$ cat src/rtl/time_of_day_counter.sv
// time_of_day_counter: free-running {hour, minute} keeper.
// A prescaler divides clk down to minute ticks, and the minute and hour fields
// count on those ticks. A new time can be loaded over a valid/ready handshake.
// Single-cycle minute/hour pulses are registered so they line up with the new
// current_time value.
// Optional build macro: TIME_SET_CHECK_EN. When it is defined, an out-of-range
// set request is rejected and set_err pulses. When it is not defined, each
// out-of-range field loads as 0 and set_err stays 0.
module time_of_day_counter #(
  parameter int DIV      = 60,
  parameter int MIN_MOD  = 10,
  parameter int HOUR_MOD = 12
) (
  input  logic       clk,
  input  logic       rst,
  input  logic       run,
  input  logic       set_valid,
  input  logic [7:0] set_time,
  output logic       set_ready,
  output logic [7:0] current_time,
  output logic       minute_pulse,
  output logic       hour_pulse,
  output logic       set_err
);

  localparam int              PS_W      = (DIV > 1) ? $clog2(DIV) : 1;
  localparam logic [PS_W-1:0] PS_LAST   = PS_W'(DIV - 1);
  localparam logic [3:0]      MIN_LAST  = 4'(MIN_MOD - 1);
  localparam logic [3:0]      HOUR_LAST = 4'(HOUR_MOD - 1);

  typedef enum logic [1:0] {STOP, RUN, LOAD} state_t;

  state_t          state, state_nxt;
  logic [PS_W-1:0] prescaler;
  logic [3:0]      minute, hour;
  logic            set_accept;
  logic            tick;

`ifdef TIME_SET_CHECK_EN
  // True when both packed fields lie inside their moduli.
  function automatic logic time_in_range(input logic [7:0] t);
    return ({1'b0, t[7:4]} < 5'(HOUR_MOD)) && ({1'b0, t[3:0]} < 5'(MIN_MOD));
  endfunction
`else
  // Forces each out-of-range field to 0 and leaves the other field untouched.
  function automatic logic [7:0] clamp_time(input logic [7:0] t);
    logic [3:0] h, m;
    h = ({1'b0, t[7:4]} < 5'(HOUR_MOD)) ? t[7:4] : 4'd0;
    m = ({1'b0, t[3:0]} < 5'(MIN_MOD))  ? t[3:0] : 4'd0;
    return {h, m};
  endfunction
`endif

  assign set_ready    = (state != LOAD);
  assign set_accept   = set_valid && set_ready;
  assign tick         = (state == RUN) && (prescaler == PS_LAST);
  assign current_time = {hour, minute};

  // State register.
  always_ff @(posedge clk) begin
    if (rst) state <= STOP;
    else     state <= state_nxt;
  end

  // Next-state logic. An accepted set always goes to LOAD, which lasts one cycle.
  always_comb begin
    state_nxt = state;
    case (state)
      STOP:    if (set_accept) state_nxt = LOAD;
               else if (run)   state_nxt = RUN;
      RUN:     if (set_accept) state_nxt = LOAD;
               else if (!run)  state_nxt = STOP;
      LOAD:    state_nxt = run ? RUN : STOP;
      default: state_nxt = STOP;
    endcase
  end

  // Prescaler, time fields and pulses. A set takes priority over a tick on the same edge.
  always_ff @(posedge clk) begin
    if (rst) begin
      prescaler    <= '0;
      minute       <= 4'd0;
      hour         <= 4'd0;
      minute_pulse <= 1'b0;
      hour_pulse   <= 1'b0;
    end else begin
      minute_pulse <= 1'b0;
      hour_pulse   <= 1'b0;
      if (set_accept) begin
`ifdef TIME_SET_CHECK_EN
        if (time_in_range(set_time)) begin
          hour      <= set_time[7:4];
          minute    <= set_time[3:0];
          prescaler <= '0;
        end
`else
        {hour, minute} <= clamp_time(set_time);
        prescaler      <= '0;
`endif
      end else if (state == RUN) begin
        if (tick) begin
          prescaler    <= '0;
          minute_pulse <= 1'b1;
          if (minute == MIN_LAST) begin
            minute     <= 4'd0;
            hour_pulse <= 1'b1;
            hour       <= (hour == HOUR_LAST) ? 4'd0 : hour + 4'd1;
          end else begin
            minute <= minute + 4'd1;
          end
        end else begin
          prescaler <= prescaler + 1'b1;
        end
      end
    end
  end

`ifdef TIME_SET_CHECK_EN
  // One-cycle error pulse for each rejected set request.
  always_ff @(posedge clk) begin
    if (rst) set_err <= 1'b0;
    else     set_err <= set_accept && !time_in_range(set_time);
  end
`else
  assign set_err = 1'b0;
`endif

endmodule

$ cat config.mk
export PLATFORM = ihp-sg13g2
export DESIGN_NAME = time_of_day_counter
export DESIGN_NICKNAME = d
export VERILOG_FILES = /design/src/rtl/time_of_day_counter.sv
export SDC_FILE = /design/constraint.sdc
export NUM_CORES = 1
export LEC_CHECK = 0
export ABC_AREA = 1
export BUFFER_PORTS_ARGS = -buffer_cell sg13g2_buf_2
export CAP_MARGIN = 20
export CORE_AREA = 18 18 81 84
export CTS_CLUSTER_DIAMETER = 30
export DETAILED_ROUTE_END_ITERATION = 12
export DIE_AREA = 0 0 99 102
export PLACE_DENSITY = 0.7
export SYNTH_ARGS = -nofsm -noshare
export SYNTH_HDL_FRONTEND = slang
export SYNTH_SLANG_ARGS = --single-unit
$ cat constraint.sdc
create_clock -name clk -period 1.6 [get_ports clk]
set_input_delay 0.24 -clock clk [delete_from_list [all_inputs] [get_ports clk]]
set_output_delay 0.24 -clock clk [all_outputs]
set_load 0.005 [all_outputs]
$ cat ihp-sg13g2_excerpts/config.mk
# Some lines of ihp-sg13g2/config.mk
# The design's config.mk overrides what is set with ?=.
export DONT_USE_CELLS += \
sg13g2_lgcp_1 \
sg13g2_sighold \
sg13g2_slgcp_1 \
sg13g2_dfrbp_2
export IO_PLACER_V ?= Metal2
export IO_PLACER_H ?= Metal3
export MIN_ROUTING_LAYER    ?= Metal2
export MAX_ROUTING_LAYER    ?= Metal5
$ cat ihp-sg13g2_excerpts/tech.lef
# Some lines of ihp-sg13g2/lef/sg13g2_tech.lef
LAYER Metal2
  TYPE ROUTING ;
  DIRECTION VERTICAL ;
  PITCH 0.48 ;
  WIDTH 0.20 ;
END Metal2
LAYER Metal3
  TYPE ROUTING ;
  DIRECTION HORIZONTAL ;
  PITCH 0.42 ;
  WIDTH 0.20 ;
END Metal3
LAYER Metal4
  TYPE ROUTING ;
  DIRECTION VERTICAL ;
  PITCH 0.48 ;
  WIDTH 0.20 ;
END Metal4
LAYER Metal5
  TYPE ROUTING ;
  DIRECTION HORIZONTAL ;
  PITCH 0.42 ;
  WIDTH 0.20 ;
END Metal5
# Some lines of ihp-sg13g2/lef/sg13g2_stdcell.lef
SITE CoreSite
  CLASS CORE ;
  SIZE 0.48 BY 3.78 ;
END CoreSite
$ cat ihp-sg13g2_excerpts/setRC.tcl
# Some lines of ihp-sg13g2/setRC.tcl
# kohm/um and pF/um, for estimates until the routed wires are extracted.
set_layer_rc -layer Metal2 -resistance 2.53519E-03 -capacitance 1.69121E-04
set_layer_rc -layer Metal3 -resistance 1.54329E-03 -capacitance 1.82832E-04
set_layer_rc -layer Metal4 -resistance 6.31424E-04 -capacitance 1.66454E-04
set_layer_rc -layer Metal5 -resistance 6.84051E-04 -capacitance 8.57431E-05
set_wire_rc -signal -resistance 2.07259E-03 -capacitance 1.73072E-04
set_wire_rc -clock -resistance 2.48603E-03 -capacitance 1.44812E-04
$ cat ihp-sg13g2_excerpts/cells.lib
/* Parts of the Liberty data used for synthesis and timing (excerpt, values as in the source).
   Cells: for some kinds of gate, the type with the most instances after synthesis (run 1). Some
   cells of the worst setup path after layout (run 1) are included. Some of that path's arcs have
   their delay table, in full. The other tables are samples, cut to their first index points.
   Everything else is left out. */
/* ihp-sg13g2/lib/sg13g2_stdcell_typ_1p20V_25C.lib */
library (sg13g2_stdcell_typ_1p20V_25C) {
  delay_model : table_lookup;
  capacitive_load_unit (1,pf);
  leakage_power_unit : "1pW";
  time_unit : "1ns";
  voltage_unit : "1V";
  nom_temperature : 25;
  nom_voltage : 1.2;
  operating_conditions (sg13g2_stdcell_typ_1p20V_25C) {
    process : 1;
    temperature : 25;
    voltage : 1.2;
  }
  lu_table_template (TIMING_DELAY_7x7ds1) {
    variable_1 : input_net_transition;
    variable_2 : total_output_net_capacitance;
  }
  power_lut_template (passive_POWER_7x1ds1) {
    variable_1 : input_transition_time;
  }
  cell (sg13g2_buf_1) {
    area : 7.2576;
    pin (X) {
      direction : "output";
      function : "A";
      max_capacitance : 0.3;
      timing () {
        related_pin : "A";
        timing_sense : positive_unate;
        timing_type : combinational;
        cell_rise (TIMING_DELAY_7x7ds1) {
          index_1 ("0.0186, 0.0966, 0.174, 0.3294, 0.6408, 1.263, 2.5074");
          index_2 ("0.001, 0.0234, 0.039, 0.0648, 0.108, 0.18, 0.3");
          values ( \
            "0.0497009, 0.115315, 0.158891, 0.230819, 0.350969, 0.551218, 0.884669", \
            "0.0829743, 0.149228, 0.192875, 0.26469, 0.385024, 0.585176, 0.91895", \
            "0.103788, 0.170779, 0.214343, 0.286279, 0.406452, 0.606907, 0.940268", \
            "0.132908, 0.202704, 0.246186, 0.317797, 0.437829, 0.63809, 0.971759", \
            "0.172056, 0.249008, 0.292117, 0.363637, 0.483223, 0.683356, 1.01661", \
            "0.224761, 0.315172, 0.358203, 0.429152, 0.5489, 0.747993, 1.08054", \
            "0.295565, 0.406667, 0.45348, 0.525325, 0.64542, 0.845755, 1.1786" \
          );
        }
      }
    }
    pin (A) {
      direction : "input";
      capacitance : 0.00226339;
    }
  }
  cell (sg13g2_dfrbpq_1) {
    area : 48.9888;
    cell_leakage_power : 510.516;
    pin (Q) {
      direction : "output";
      function : "IQ";
      max_capacitance : 0.3;
    }
    pin (CLK) {
      direction : "input";
      capacitance : 0.00276968;
      internal_power () {
        rise_power (passive_POWER_7x1ds1) {
          index_1 ("0.0186, 0.0966");
          values ( \
            "0.0110468, 0.0106605" \
          );
        }
      }
    }
    pin (D) {
      direction : "input";
      capacitance : 0.00141962;
    }
    pin (RESET_B) {
      direction : "input";
      capacitance : 0.00508666;
    }
    ff (IQ,IQN) {
      clear : "RESET_B'";
      clocked_on : "CLK";
      next_state : "D";
    }
  }
  cell (sg13g2_nand2_1) {
    area : 7.2576;
    cell_leakage_power : 81.2456;
    pin (Y) {
      direction : "output";
      function : "!(A*B)";
      max_capacitance : 0.3;
    }
    pin (A) {
      direction : "input";
      capacitance : 0.00288593;
    }
    pin (B) {
      direction : "input";
      capacitance : 0.00297812;
    }
  }
  cell (sg13g2_nand2_2) {
    area : 10.8864;
    pin (Y) {
      direction : "output";
      function : "!(A*B)";
      max_capacitance : 0.6;
      timing () {
        related_pin : "A";
        timing_sense : negative_unate;
        timing_type : combinational;
        cell_fall (TIMING_DELAY_7x7ds1) {
          index_1 ("0.0186, 0.0966, 0.174, 0.3294, 0.6408, 1.263, 2.5074");
          index_2 ("0.001, 0.0468, 0.078, 0.1296, 0.216, 0.36, 0.6");
          values ( \
            "0.027759, 0.128487, 0.194985, 0.3049, 0.488909, 0.795165, 1.30555", \
            "0.0486642, 0.169885, 0.237191, 0.347275, 0.531201, 0.837848, 1.34838", \
            "0.0604594, 0.205843, 0.277278, 0.388975, 0.572965, 0.879277, 1.39052", \
            "0.0763355, 0.262417, 0.345925, 0.467489, 0.655471, 0.962134, 1.4726", \
            "0.099341, 0.346731, 0.452737, 0.598365, 0.809961, 1.12933, 1.64114", \
            "0.131764, 0.467953, 0.607116, 0.796369, 1.05556, 1.42464, 1.97195", \
            "0.178595, 0.631576, 0.82412, 1.07624, 1.41814, 1.88283, 2.53313" \
          );
        }
      }
    }
    pin (A) {
      direction : "input";
      capacitance : 0.00559162;
    }
    pin (B) {
      direction : "input";
      capacitance : 0.00571313;
    }
  }
  cell (sg13g2_nor2_1) {
    area : 7.2576;
    cell_leakage_power : 82.9235;
    pin (Y) {
      direction : "output";
      function : "!(A+B)";
      max_capacitance : 0.3;
    }
    pin (A) {
      direction : "input";
      capacitance : 0.00304068;
    }
    pin (B) {
      direction : "input";
      capacitance : 0.00291906;
    }
  }
  cell (sg13g2_nor2b_1) {
    area : 9.072;
    pin (Y) {
      direction : "output";
      function : "!(A+!B_N)";
      max_capacitance : 0.3;
      timing () {
        related_pin : "A";
        timing_sense : negative_unate;
        timing_type : combinational;
        cell_rise (TIMING_DELAY_7x7ds1) {
          index_1 ("0.0186, 0.0966, 0.174, 0.3294, 0.6408, 1.263, 2.5074");
          index_2 ("0.001, 0.0234, 0.039, 0.0648, 0.108, 0.18, 0.3");
          values ( \
            "0.035322, 0.168088, 0.258256, 0.406608, 0.655046, 1.06863, 1.75833", \
            "0.0582541, 0.20336, 0.293643, 0.442558, 0.691437, 1.1055, 1.79641", \
            "0.0706163, 0.236802, 0.328509, 0.477004, 0.725775, 1.13966, 1.83025", \
            "0.0874777, 0.29499, 0.396034, 0.549591, 0.798989, 1.21307, 1.90281", \
            "0.110197, 0.382883, 0.507566, 0.682776, 0.945476, 1.363, 2.05223", \
            "0.139934, 0.503086, 0.664438, 0.88547, 1.19399, 1.64713, 2.34657", \
            "0.178388, 0.659803, 0.878622, 1.17002, 1.56731, 2.11396, 2.89765" \
          );
        }
      }
    }
    pin (A) {
      direction : "input";
      capacitance : 0.00292348;
    }
    pin (B_N) {
      direction : "input";
      capacitance : 0.00226593;
    }
  }
}
Use of the excerpt's cells after synthesis (run 1)
cells by type
  library cell                   number  total area (um^2)
  nand2_1                        24      174.2
  dfrbpq_1                       18      881.8
  nor2_1                         17      123.4
  nor2b_1                        9       81.6
  nand2_2                        4       43.5
  buf_1                          1       7.3
  types not in the excerpt (18)  63      562.4
  all cells                      136     1874.2

Slew, load and delay along the final worst setup path (run 1)
Extracted parasitics: loads include the wires, and delays are computed at the effective capacitance, not at the whole load.

start of the path
  kind = reg-to-reg
  launch clock arrival = 0.1846 ns

arcs
  library cell  pins      transitions   input wire delay (ns)  input transition (ns)  load (pF)  cell delay (ns)
  dfrbpq_1      CLK to Q  rise to fall  0.0000                 0.0515                 0.0298     0.2389
  nor2_2        A to Y    fall to rise  0.0004                 0.0968                 0.0149     0.1087
  nand3_1       B to Y    rise to fall  0.0001                 0.0817                 0.0196     0.1923
  nand2_2       A to Y    fall to rise  0.0001                 0.1816                 0.0152     0.0847
  buf_1         A to X    rise to rise  0.0002                 0.0670                 0.0285     0.1502
  nand2_2       A to Y    rise to fall  0.0006                 0.1220                 0.0151     0.0922
  nand2_1       A to Y    fall to rise  0.0001                 0.0704                 0.0041     0.0476
  nand2_1       A to Y    rise to fall  0.0000                 0.0365                 0.0040     0.0484
  nor2b_1       A to Y    fall to rise  0.0000                 0.0448                 0.0026     0.0525

end of the path
  data arrival time = 1.2017 ns
  required time = 1.6686 ns
  path slack = 0.4669 ns

==> flow_metrics.py, run 1 <==
metrics = {
    "run_status": {
        "outcome": "complete, no violations",
    },
    "synth": {
        "main_synth_ff_type": "dfrbpq_1",
        "yosysMostFrequentCell": "nand2_1",
        "synth.top_cells.by_count": "nand2_1 (24), dfrbpq_1 (18), nor2_1 (17)",
        "ys_warn_count": 1,
        "synthTopCellsByArea": "dfrbpq_1 (47%), nand2_1 (9.3%), nor2_1 (6.6%), nor3_1 (5.8%), a21oi_1 (4.4%)",
        "synthesized_area_per_cell_um2": 13.8,
        "postSynthRegisterBits": 18,
        "synth_top_area_cell": "dfrbpq_1",
        "combined_area_of_all_synthesized_cells_mm2": 0.00187,
        "synth_sequential_area_ratio": 0.471,
        "post_synthesis_cells": 136,
        "synth_top_cell_area_share": 0.471,
        "synth_cell_type_count": 24,
    },
    "clock_network": {
        "clk_root_buffer_cell": "buf_2",
        "clock_latency_on_the_worst_skew_pair_ns": 0.19,
        "cts_setup_buffers": 0,
        "post_cts_resize_count": 0,
        "cts_hold_repair.buffers": 0,
        "tritoncts.num_buffers": 5,
        "total_number_of_clock_tree_sinks": 18,
        "worst_setup_hold_path_clk_slew_ns": 0.06,
        "htreeDepth": 2,
        "tritoncts": "built",
        "clock_path_buffers": 2,
    },
    "pwr": {
        "clock_power_share": 0.182,
        "comb_power_share": 0.106,
        "power.switching_w": 0.000166,
        "power_per_cell_area_mw_per_mm2": 397,
        "power.sequential.fraction": 0.712,
        "switching_share": 0.185,
        "ir_worst_vdd_mv": 3.38,
        "cellLeakagePower_nw": 116,
        "power.internal_w": 0.000734,
    },
    "setup_path": {
        "critical_path.max_fanout": 6,
        "crit_path_start": "state[1]",
        "worstReg2RegStart": "state[1]",
        "worst_reg_to_reg_setup_slack_ns": 0.47,
        "worstReg2RegEnd": "hour[2]",
        "criticalPathCategory": "reg -> reg",
        "critPathArrivalTime_ns": 1.20,
        "worst_setup_path_end_kind": "flip-flop",
        "cp_data_required_time_ns": 1.67,
        "start_kind": "flip-flop",
        "reg2reg_depth": 8,
    },
    "timing": {
        "drv_fanout": 0,
        "fin_skew_ns": 0.00957,
        "report.final.hold_viol_count": 0,
        "setup_repair_after_global_routing_missed_its_margin": "false",
        "setup-violations-final": 0,
        "fin_hold_ws_ns": 0.203,
        "report.final.slew_viol_count": 0,
        "shortest_period_the_worst_path_allows_ns": 1.13,
        "achievable-frequency_mhz": 883,
        "layout_worst_path_cycle_share": 0.708,
        "max_slew.worst_pin.slew_ns": 0.182,
        "max-slew-margin-rel": 0.928,
        "totalNegativeSetupSlack_ns": 0,
    },
    "detailed_routing": {
        "ant_nets": 0,
        "wirelength_metal2_mm": 1.68,
        "drcViolationCount": 0,
        "vias": 918,
        "wl_metal4_um": 49,
        "vias_per_cell": 4.99,
        "dr.pass1.iters": 4,
        "routed-wl-metal3_mm": 1.46,
        "drt-initial-drc-count": 40,
        "postRouteWirelength_mm": 3.19,
        "wl_per_cell_um": 17.3,
    },
    "cells_and_area": {
        "post_route_cells_drive_above_1_share": 0.196,
        "final.fill_count": 235,
        "layout-area-overhead-vs-synth_pct": 21.0,
        "diodes": 0,
        "finalNetCount": 196,
    },
    "min_path": {
        "hold_path_class": "in -> reg",
        "worst_hold_path.num_cells": 2,
        "holdCritStartpoint": "rst",
        "hold_end": "hour[1]",
    },
    "die": {
        "die_footprint_mm2": 0.0101,
        "die_x_um": 99,
        "io_pins": 24,
        "std_cell_rows": 17,
        "floorplan.initialDensity": 0.467,
        "tap-cell-count": 0,
        "die_y_um": 102,
        "floorplan.core_area_mm2": 0.00401,
    },
    "grt": {
        "gr-total-overflow": 0,
        "antenna_found_initial": 0,
        "grt.total_usage": 0.0478,
        "grt_pass1_vias": 955,
        "grt_start_max_net_pins": 9,
        "grt_first_pass_wirelength_mm": 5.23,
    },
    "run": {
        "number_of_max_cap_violations": 0,
    },
    "place": {
        "port_buffers": 22,
        "gp_congestion": 0.520,
        "place.detailed.hpwl_mm": 2.60,
    },
}
worst max-delay path by stage:
stage / end / cells after the start / slack, ns
6_report: hour[2] / 8 / 0.47
5_1_grt: hour[3] / 8 / 0.32
4_1_cts: hour[2] / 8 / 0.47
3_5_place_dp: hour[3] / 7 / 0.48
3_3_place_gp: hour[0] / 7 / 0.50
2_1_floorplan: prescaler[5] / 6 / 0.72
metrics by stage:
step                 util  area, um^2  power, W  setup slack (ns)  instances
floorplan               -        2000  0.000705             0.717        153
global placement    0.552        2210  0.000743             0.498        177
detailed placement  0.552        2210  0.000745             0.481        177
CTS                 0.566        2270  0.000905             0.467        184
global route        0.566        2270  0.000937             0.321        184
finish              0.566        2270  0.000900             0.467        184
layout make-up:
class / instances / area (um^2) / area share
clock buffers: 5 / 45.4 / 0.0200
multi-input cells: 100 / 882 / 0.389
inverters: 15 / 88.9 / 0.0392
flip-flops and latches: 18 / 882 / 0.389
tie cells: 19 / 138 / 0.0608
clock inverters: 2 / 10.9 / 0.00480
repair buffers: 25 / 221 / 0.0976
cells by family (layout without fill, tap and decap cells):
group / count (synthesis) / in the layout / share of synthesized area
AND/OR/NAND/NOR: 78 / 78 / 0.347
AO/OA/AOI/OAI: 18 / 18 / 0.0929
flip-flops: 18 / 18 / 0.471
buffers and inverters: 16 / 47 / 0.0513
XOR/XNOR: 4 / 4 / 0.0310
other: 2 / 19 / 0.00774
power by group through the flow:
stage               clock (W)  sequential [W]  combinational, W
global placement            0        0.000650         0.0000938
CTS                  0.000170        0.000640         0.0000955
detailed placement          0        0.000650         0.0000946
floorplan                   0        0.000647         0.0000578
finish               0.000164        0.000640         0.0000958
global route         0.000189        0.000641          0.000107
state kept, by name (all words and copies together), names as in the netlist:
name / count
hour_pulse: 1
prescaler: 6
state: 2
minute_pulse: 1
hour: 4
minute: 4
critical path, stage by stage, from the launching register on:
cell      delay (ns)
dfrbpq_1        0.24
nor2_2          0.11
nand3_1         0.19
nand2_2         0.08
buf_1           0.15
nand2_2         0.09
nand2_1         0.05
nand2_1         0.05
nor2b_1         0.05
cells in the final DEF (no fill, tap or decap):
master    synthesis  layout
inv_2             1       1
inv_1            13      15
nand2b_1          1       1
nor2_2            1       1
nand2_2           4       4
dfrbpq_1         18      18
tielo             1       1
tiehi             1      18
nand3_1           6       6
and3_1            1       1
nor2b_1           9       9
xnor2_1           2       2
inv_4             1       1
a21oi_1           9       9
and2_1            2       2
buf_1             1       3
nor3_1           12      12
o21ai_1           5       5
a22oi_1           3       3
nor2_1           17      17
xor2_1            2       2
nand2_1          24      24
nor2b_2           1       1
a21oi_2           1       1
buf_2             0      27
routing by layer:
layer,GRT usage,share of wire
Metal5,0,0
Metal4,0,0.015
Metal3,0.0810,0.46
Metal2,0.113,0.53
Power figures use the tool's default switching activity.
==> inputs of run 2 (changes only) <==
==> constraint.sdc (replaced) <==
create_clock -name clk -period 1.2 [get_ports clk]
set_input_delay 0.18 -clock clk [delete_from_list [all_inputs] [get_ports clk]]
set_output_delay 0.18 -clock clk [all_outputs]
set_load 0.005 [all_outputs]
==> flow_metrics.py, run 2 (same netlist as run 1, synthesis figures left out) <==
metrics = {
    "cells_and_area": {
        "finalInstanceArea_mm2": 0.00228,
        "mostFrequentLayoutCells": "buf_2 (27), nand2_1 (24), dfrbpq_1 (18), tiehi (18), nor2_1 (17)",
        "biggestRegsByFlops": "prescaler x6, hour x4, minute x4",
        "finalNetCount": 198,
        "post_route_cells_drive_above_1_share": 0.194,
        "diodes": 0,
        "registers.top_by_ff_count": "prescaler",
        "largest_reg_flops": 6,
        "layout.cells.most_common": "buf_2",
        "layout-area-overhead-vs-synth_pct": 21.8,
    },
    "clock_network": {
        "clock_path_buffers": 2,
        "post_cts_resize_count": 0,
        "cts_setup_buffers": 0,
        "clk_root_buffer_cell": "buf_2",
        "total_number_of_clock_tree_sinks": 18,
        "worst_setup_hold_path_clk_slew_ns": 0.06,
        "clock_latency_on_the_worst_skew_pair_ns": 0.20,
        "htreeDepth": 2,
        "tritoncts": "built",
        "tritoncts.num_buffers": 5,
        "cts_hold_repair.buffers": 0,
    },
    "grt": {
        "grt_start_max_net_pins": 9,
        "grt.total_usage": 0.0529,
        "gr-total-overflow": 0,
        "grt_pass1_vias": 955,
        "grt_first_pass_wirelength_mm": 5.74,
        "antenna_found_initial": 0,
    },
    "setup_path": {
        "critical_path.max_fanout": 6,
        "start_kind": "flip-flop",
        "critPathArrivalTime_ns": 1.11,
        "criticalPathCategory": "reg -> reg",
        "worst_setup_path_end_kind": "flip-flop",
        "cp_data_required_time_ns": 1.27,
    },
    "timing": {
        "setup_repair_after_global_routing_missed_its_margin": "false",
        "achievable-frequency_mhz": 963,
        "report.final.slew_viol_count": 0,
        "setup-violations-final": 0,
        "fin_skew_ns": 0.00869,
        "report.final.hold_viol_count": 0,
        "fin_hold_ws_ns": 0.139,
        "drv_fanout": 0,
        "shortest_period_the_worst_path_allows_ns": 1.04,
        "max-slew-margin-rel": 0.930,
        "layout_worst_path_cycle_share": 0.865,
        "totalNegativeSetupSlack_ns": 0,
        "max_slew.worst_pin.slew_ns": 0.176,
    },
    "detailed_routing": {
        "drt-initial-drc-count": 111,
        "dr.pass1.iters": 4,
        "routed-wl-metal3_mm": 1.47,
        "postRouteWirelength_mm": 3.49,
        "drcViolationCount": 0,
        "vias": 935,
        "wirelength_metal2_mm": 1.97,
        "wl_per_cell_um": 18.8,
        "vias_per_cell": 5.03,
        "wl_metal4_um": 56,
        "ant_nets": 0,
    },
    "pwr": {
        "power.internal_w": 0.000979,
        "power_per_cell_area_mw_per_mm2": 530,
        "finalPower_w": 0.00121,
        "clock_power_share": 0.186,
        "switching_share": 0.191,
        "ir_worst_vdd_mv": 2.89,
        "cellLeakagePower_nw": 108,
        "power.switching_w": 0.000231,
        "power.sequential.fraction": 0.703,
        "comb_power_share": 0.111,
    },
    "die": {
        "std_cell_rows": 17,
        "die_y_um": 102,
        "floorplan.core_area_mm2": 0.00401,
        "die_x_um": 99,
        "floorplan.initialDensity": 0.467,
        "die_footprint_mm2": 0.0101,
        "io_pins": 24,
        "tap-cell-count": 0,
    },
    "run_status": {
        "outcome": "complete, no violations",
    },
    "place": {
        "port_buffers": 22,
        "placed_cell_areas_mm2": 0.00223,
        "place.detailed.hpwl_mm": 2.83,
        "gp_congestion": 0.534,
    },
    "min_path": {
        "hold_path_class": "in -> reg",
    },
    "run": {
        "number_of_max_cap_violations": 0,
    },
}
## run 2: power by group through the flow
stage          logic (W)  registers (W)  clock network [W]
6_report        0.000134       0.000850           0.000225
5_1_grt         0.000153       0.000850           0.000265
2_1_floorplan  0.0000770       0.000863                  0
3_5_place_dp    0.000133       0.000864                  0
3_3_place_gp    0.000129       0.000863                  0
4_1_cts         0.000134       0.000850           0.000234
## run 2: critical path, cell delays in order, from the launching register on
cell	delay (ns)
dfrbpq_1	0.24
nor2_2	0.11
nand3_1	0.19
nand2_2	0.09
buf_1	0.15
o21ai_1	0.08
a21oi_1	0.07
## run 2: per-stage QoR
step                setup slack [ns]  std cells   util
global placement               0.224        179  0.555
floorplan                      0.317        153      -
CTS                            0.158        186  0.569
global route                  0.0122        186  0.569
finish                         0.161        186  0.569
detailed placement             0.178        179  0.555
## run 2: layout make-up
| cell class | count | area (um^2) |
|---|---|---|
| tie | 19 | 138 |
| clock buffer | 5 | 45.4 |
| clock inverter | 2 | 10.9 |
| timing repair buffer | 27 | 236 |
| sequential | 18 | 882 |
| inverter | 15 | 88.9 |
| fill | 267 | 1730 |
| multi-input combinational | 100 | 882 |
## run 2: layer usage
layer / share of wire / GRT usage
Metal4: 0.016 / 0
Metal2: 0.56 / 0.136
Metal3: 0.42 / 0.0806
Metal5: 0 / 0
## run 2: worst paths after layout
| path | startpoint | endpoint | slack (ns) | cells after the start |
|---|---|---|---|---|
| worst max-delay path | state[1] | minute[3] | 0.16 | 6 |
| worst min-delay path | rst | hour[1] | 0.14 | 2 |
| worst max register to register | state[1] | minute[3] | 0.16 | 6 |
| worst min register to register | prescaler[5] | prescaler[5] | 0.32 | 2 |
==> inputs of run 3 (changes only) <==
--- a/config.mk
+++ b/config.mk
@@ -9,10 +9,11 @@
 export BUFFER_PORTS_ARGS = -buffer_cell sg13g2_buf_2
 export CAP_MARGIN = 20
 export CORE_AREA = 18 18 81 84
+export CTS_BUF_LIST = sg13g2_buf_16
 export CTS_CLUSTER_DIAMETER = 30
 export DETAILED_ROUTE_END_ITERATION = 12
 export DIE_AREA = 0 0 99 102
-export PLACE_DENSITY = 0.7
+export PLACE_DENSITY = 0.75
 export SYNTH_ARGS = -nofsm -noshare
 export SYNTH_HDL_FRONTEND = slang
 export SYNTH_SLANG_ARGS = --single-unit
==> flow_metrics.py, run 3 (same netlist as run 1, synthesis figures left out) <==
metrics = {
    "run_status": {
        "outcome": "complete, no violations",
    },
    "die": {
        "io_pins": 24,
        "std_cell_rows": 17,
        "floorplan.core_area_mm2": 0.00401,
        "die_y_um": 102,
        "floorplan.initialDensity": 0.467,
        "tap-cell-count": 0,
        "die_x_um": 99,
        "die_footprint_mm2": 0.0101,
    },
    "timing": {
        "totalNegativeSetupSlack_ns": 0,
        "shortest_period_the_worst_path_allows_ns": 1.05,
        "report.final.hold_viol_count": 0,
        "max-slew-margin-rel": 0.922,
        "drv_fanout": 0,
        "layout_worst_path_cycle_share": 0.879,
        "fin_hold_ws_ns": 0.214,
        "setup_repair_after_global_routing_missed_its_margin": "false",
        "report.final.slew_viol_count": 0,
        "fin_skew_ns": 0.000996,
        "max_slew.worst_pin.slew_ns": 0.195,
        "setup-violations-final": 0,
        "achievable-frequency_mhz": 948,
    },
    "setup_path": {
        "criticalPathCategory": "reg -> reg",
        "start_kind": "flip-flop",
        "critical_path.max_fanout": 6,
        "worst_reg_to_reg_setup_slack_ns": 0.15,
        "critPathArrivalTime_ns": 1.06,
        "crit_path_start": "state[1]",
        "worstReg2RegStart": "state[1]",
        "cp_data_required_time_ns": 1.20,
        "worst_setup_path_end_kind": "flip-flop",
    },
    "detailed_routing": {
        "vias": 932,
        "postRouteWirelength_mm": 3.32,
        "drt-initial-drc-count": 56,
        "vias_per_cell": 5.01,
        "dr.pass1.iters": 3,
        "drcViolationCount": 0,
        "wl_per_cell_um": 17.8,
        "ant_nets": 0,
    },
    "place": {
        "port_buffers": 22,
        "dp_cells": 179,
        "gp_congestion": 0.476,
        "place.detailed.hpwl_mm": 2.66,
    },
    "clock_network": {
        "cts_hold_repair.buffers": 0,
        "cts_setup_buffers": 0,
        "htreeDepth": 2,
        "total_number_of_clock_tree_sinks": 18,
        "worst_setup_hold_path_clk_slew_ns": 0.02,
        "post_cts_resize_count": 0,
        "tritoncts.num_buffers": 5,
        "clock_path_buffers": 2,
        "clock_latency_on_the_worst_skew_pair_ns": 0.13,
        "tritoncts": "built",
        "clk_root_buffer_cell": "buf_16",
    },
    "min_path": {
        "holdCritStartpoint": "set_valid",
        "hold_path_class": "in -> reg",
    },
    "grt": {
        "grt_start_max_net_pins": 9,
        "grt_pass1_vias": 956,
        "antenna_found_initial": 0,
        "grt_first_pass_wirelength_mm": 5.59,
        "gr-total-overflow": 0,
        "grt.total_usage": 0.0505,
    },
    "pwr": {
        "power.switching_w": 0.000294,
        "comb_power_share": 0.073,
        "power.sequential.fraction": 0.476,
        "power_per_cell_area_mw_per_mm2": 732,
        "ir_worst_vdd_mv": 29.7,
        "clock_power_share": 0.451,
        "finalPower_w": 0.00180,
        "switching_share": 0.163,
        "power.internal_w": 0.00151,
        "cellLeakagePower_nw": 112,
    },
    "cells_and_area": {
        "diodes": 0,
        "multiInputGateArea_um2": 882,
        "finalNetCount": 198,
        "biggestRegsByFlops": "prescaler x6, hour x4, minute x4",
        "layout-area-overhead-vs-synth_pct": 31.5,
        "final.fill_count": 215,
        "registers.top_by_ff_count": "prescaler",
        "flip_flop_and_latch_area_um2": 882,
        "largest_reg_flops": 6,
        "layout.cells.most_common": "nand2_1",
        "layoutNonFillerInstCount": 186,
        "mostFrequentLayoutCells": "nand2_1 (24), buf_2 (22), dfrbpq_1 (18), tiehi (18), nor2_1 (17)",
        "post_route_cells_drive_above_1_share": 0.194,
    },
    "run": {
        "number_of_max_cap_violations": 0,
    },
}
[run 3: layout make-up]
cell class / count / share of cell area
clock buffers: 5 / 0.0920
tie cells: 19 / 0.0560
multi-input cells: 100 / 0.358
inverters: 15 / 0.0361
clock inverters: 2 / 0.00442
repair buffers: 27 / 0.0957
flip-flops and latches: 18 / 0.358
[run 3: metal layers]
metal / vias to the layer above / GRT usage / wire length, um
Metal3: 8 / 0.0784 / 1410
Metal1: 532 / - / -
Metal2: 392 / 0.128 / 1880
Metal4: 0 / 0 / 26
Metal5: - / 0 / 0
[run 3: through the flow]
| stage | worst slack (ns) | area [um^2] | util |
|---|---|---|---|
| after CTS | 0.159 | 2460 | 0.614 |
| after detailed placement | 0.174 | 2230 | 0.555 |
| after global placement | 0.209 | 2230 | 0.555 |
| after global routing | 0.0454 | 2460 | 0.614 |
| after floorplan | 0.317 | 2000 | - |
| final | 0.145 | 2460 | 0.614 |
[run 3: worst paths after layout]
path,to,cells after the start
worst min-delay path,minute_pulse,2
worst min register to register,prescaler[5],2
worst max-delay path,minute[3],6
worst max register to register,minute[3],6
[run 3: critical path, stage by stage (launching register included)]
cell and delay, ns:
dfrbpq_1 0.22, nor2_2 0.11, nand3_1 0.21, nand2_2 0.09, buf_1 0.14, o21ai_1 0.08
a21oi_1 0.07
[run 3: power groups by stage]
stage | clock network, W | registers [W] | logic (W)
after floorplan | 0 | 0.000863 | 0.0000770
after detailed placement | 0 | 0.000864 | 0.000131
after CTS | 0.000827 | 0.000858 | 0.000132
after global placement | 0 | 0.000863 | 0.000129
final | 0.000813 | 0.000858 | 0.000132
after global routing | 0.000856 | 0.000861 | 0.000151
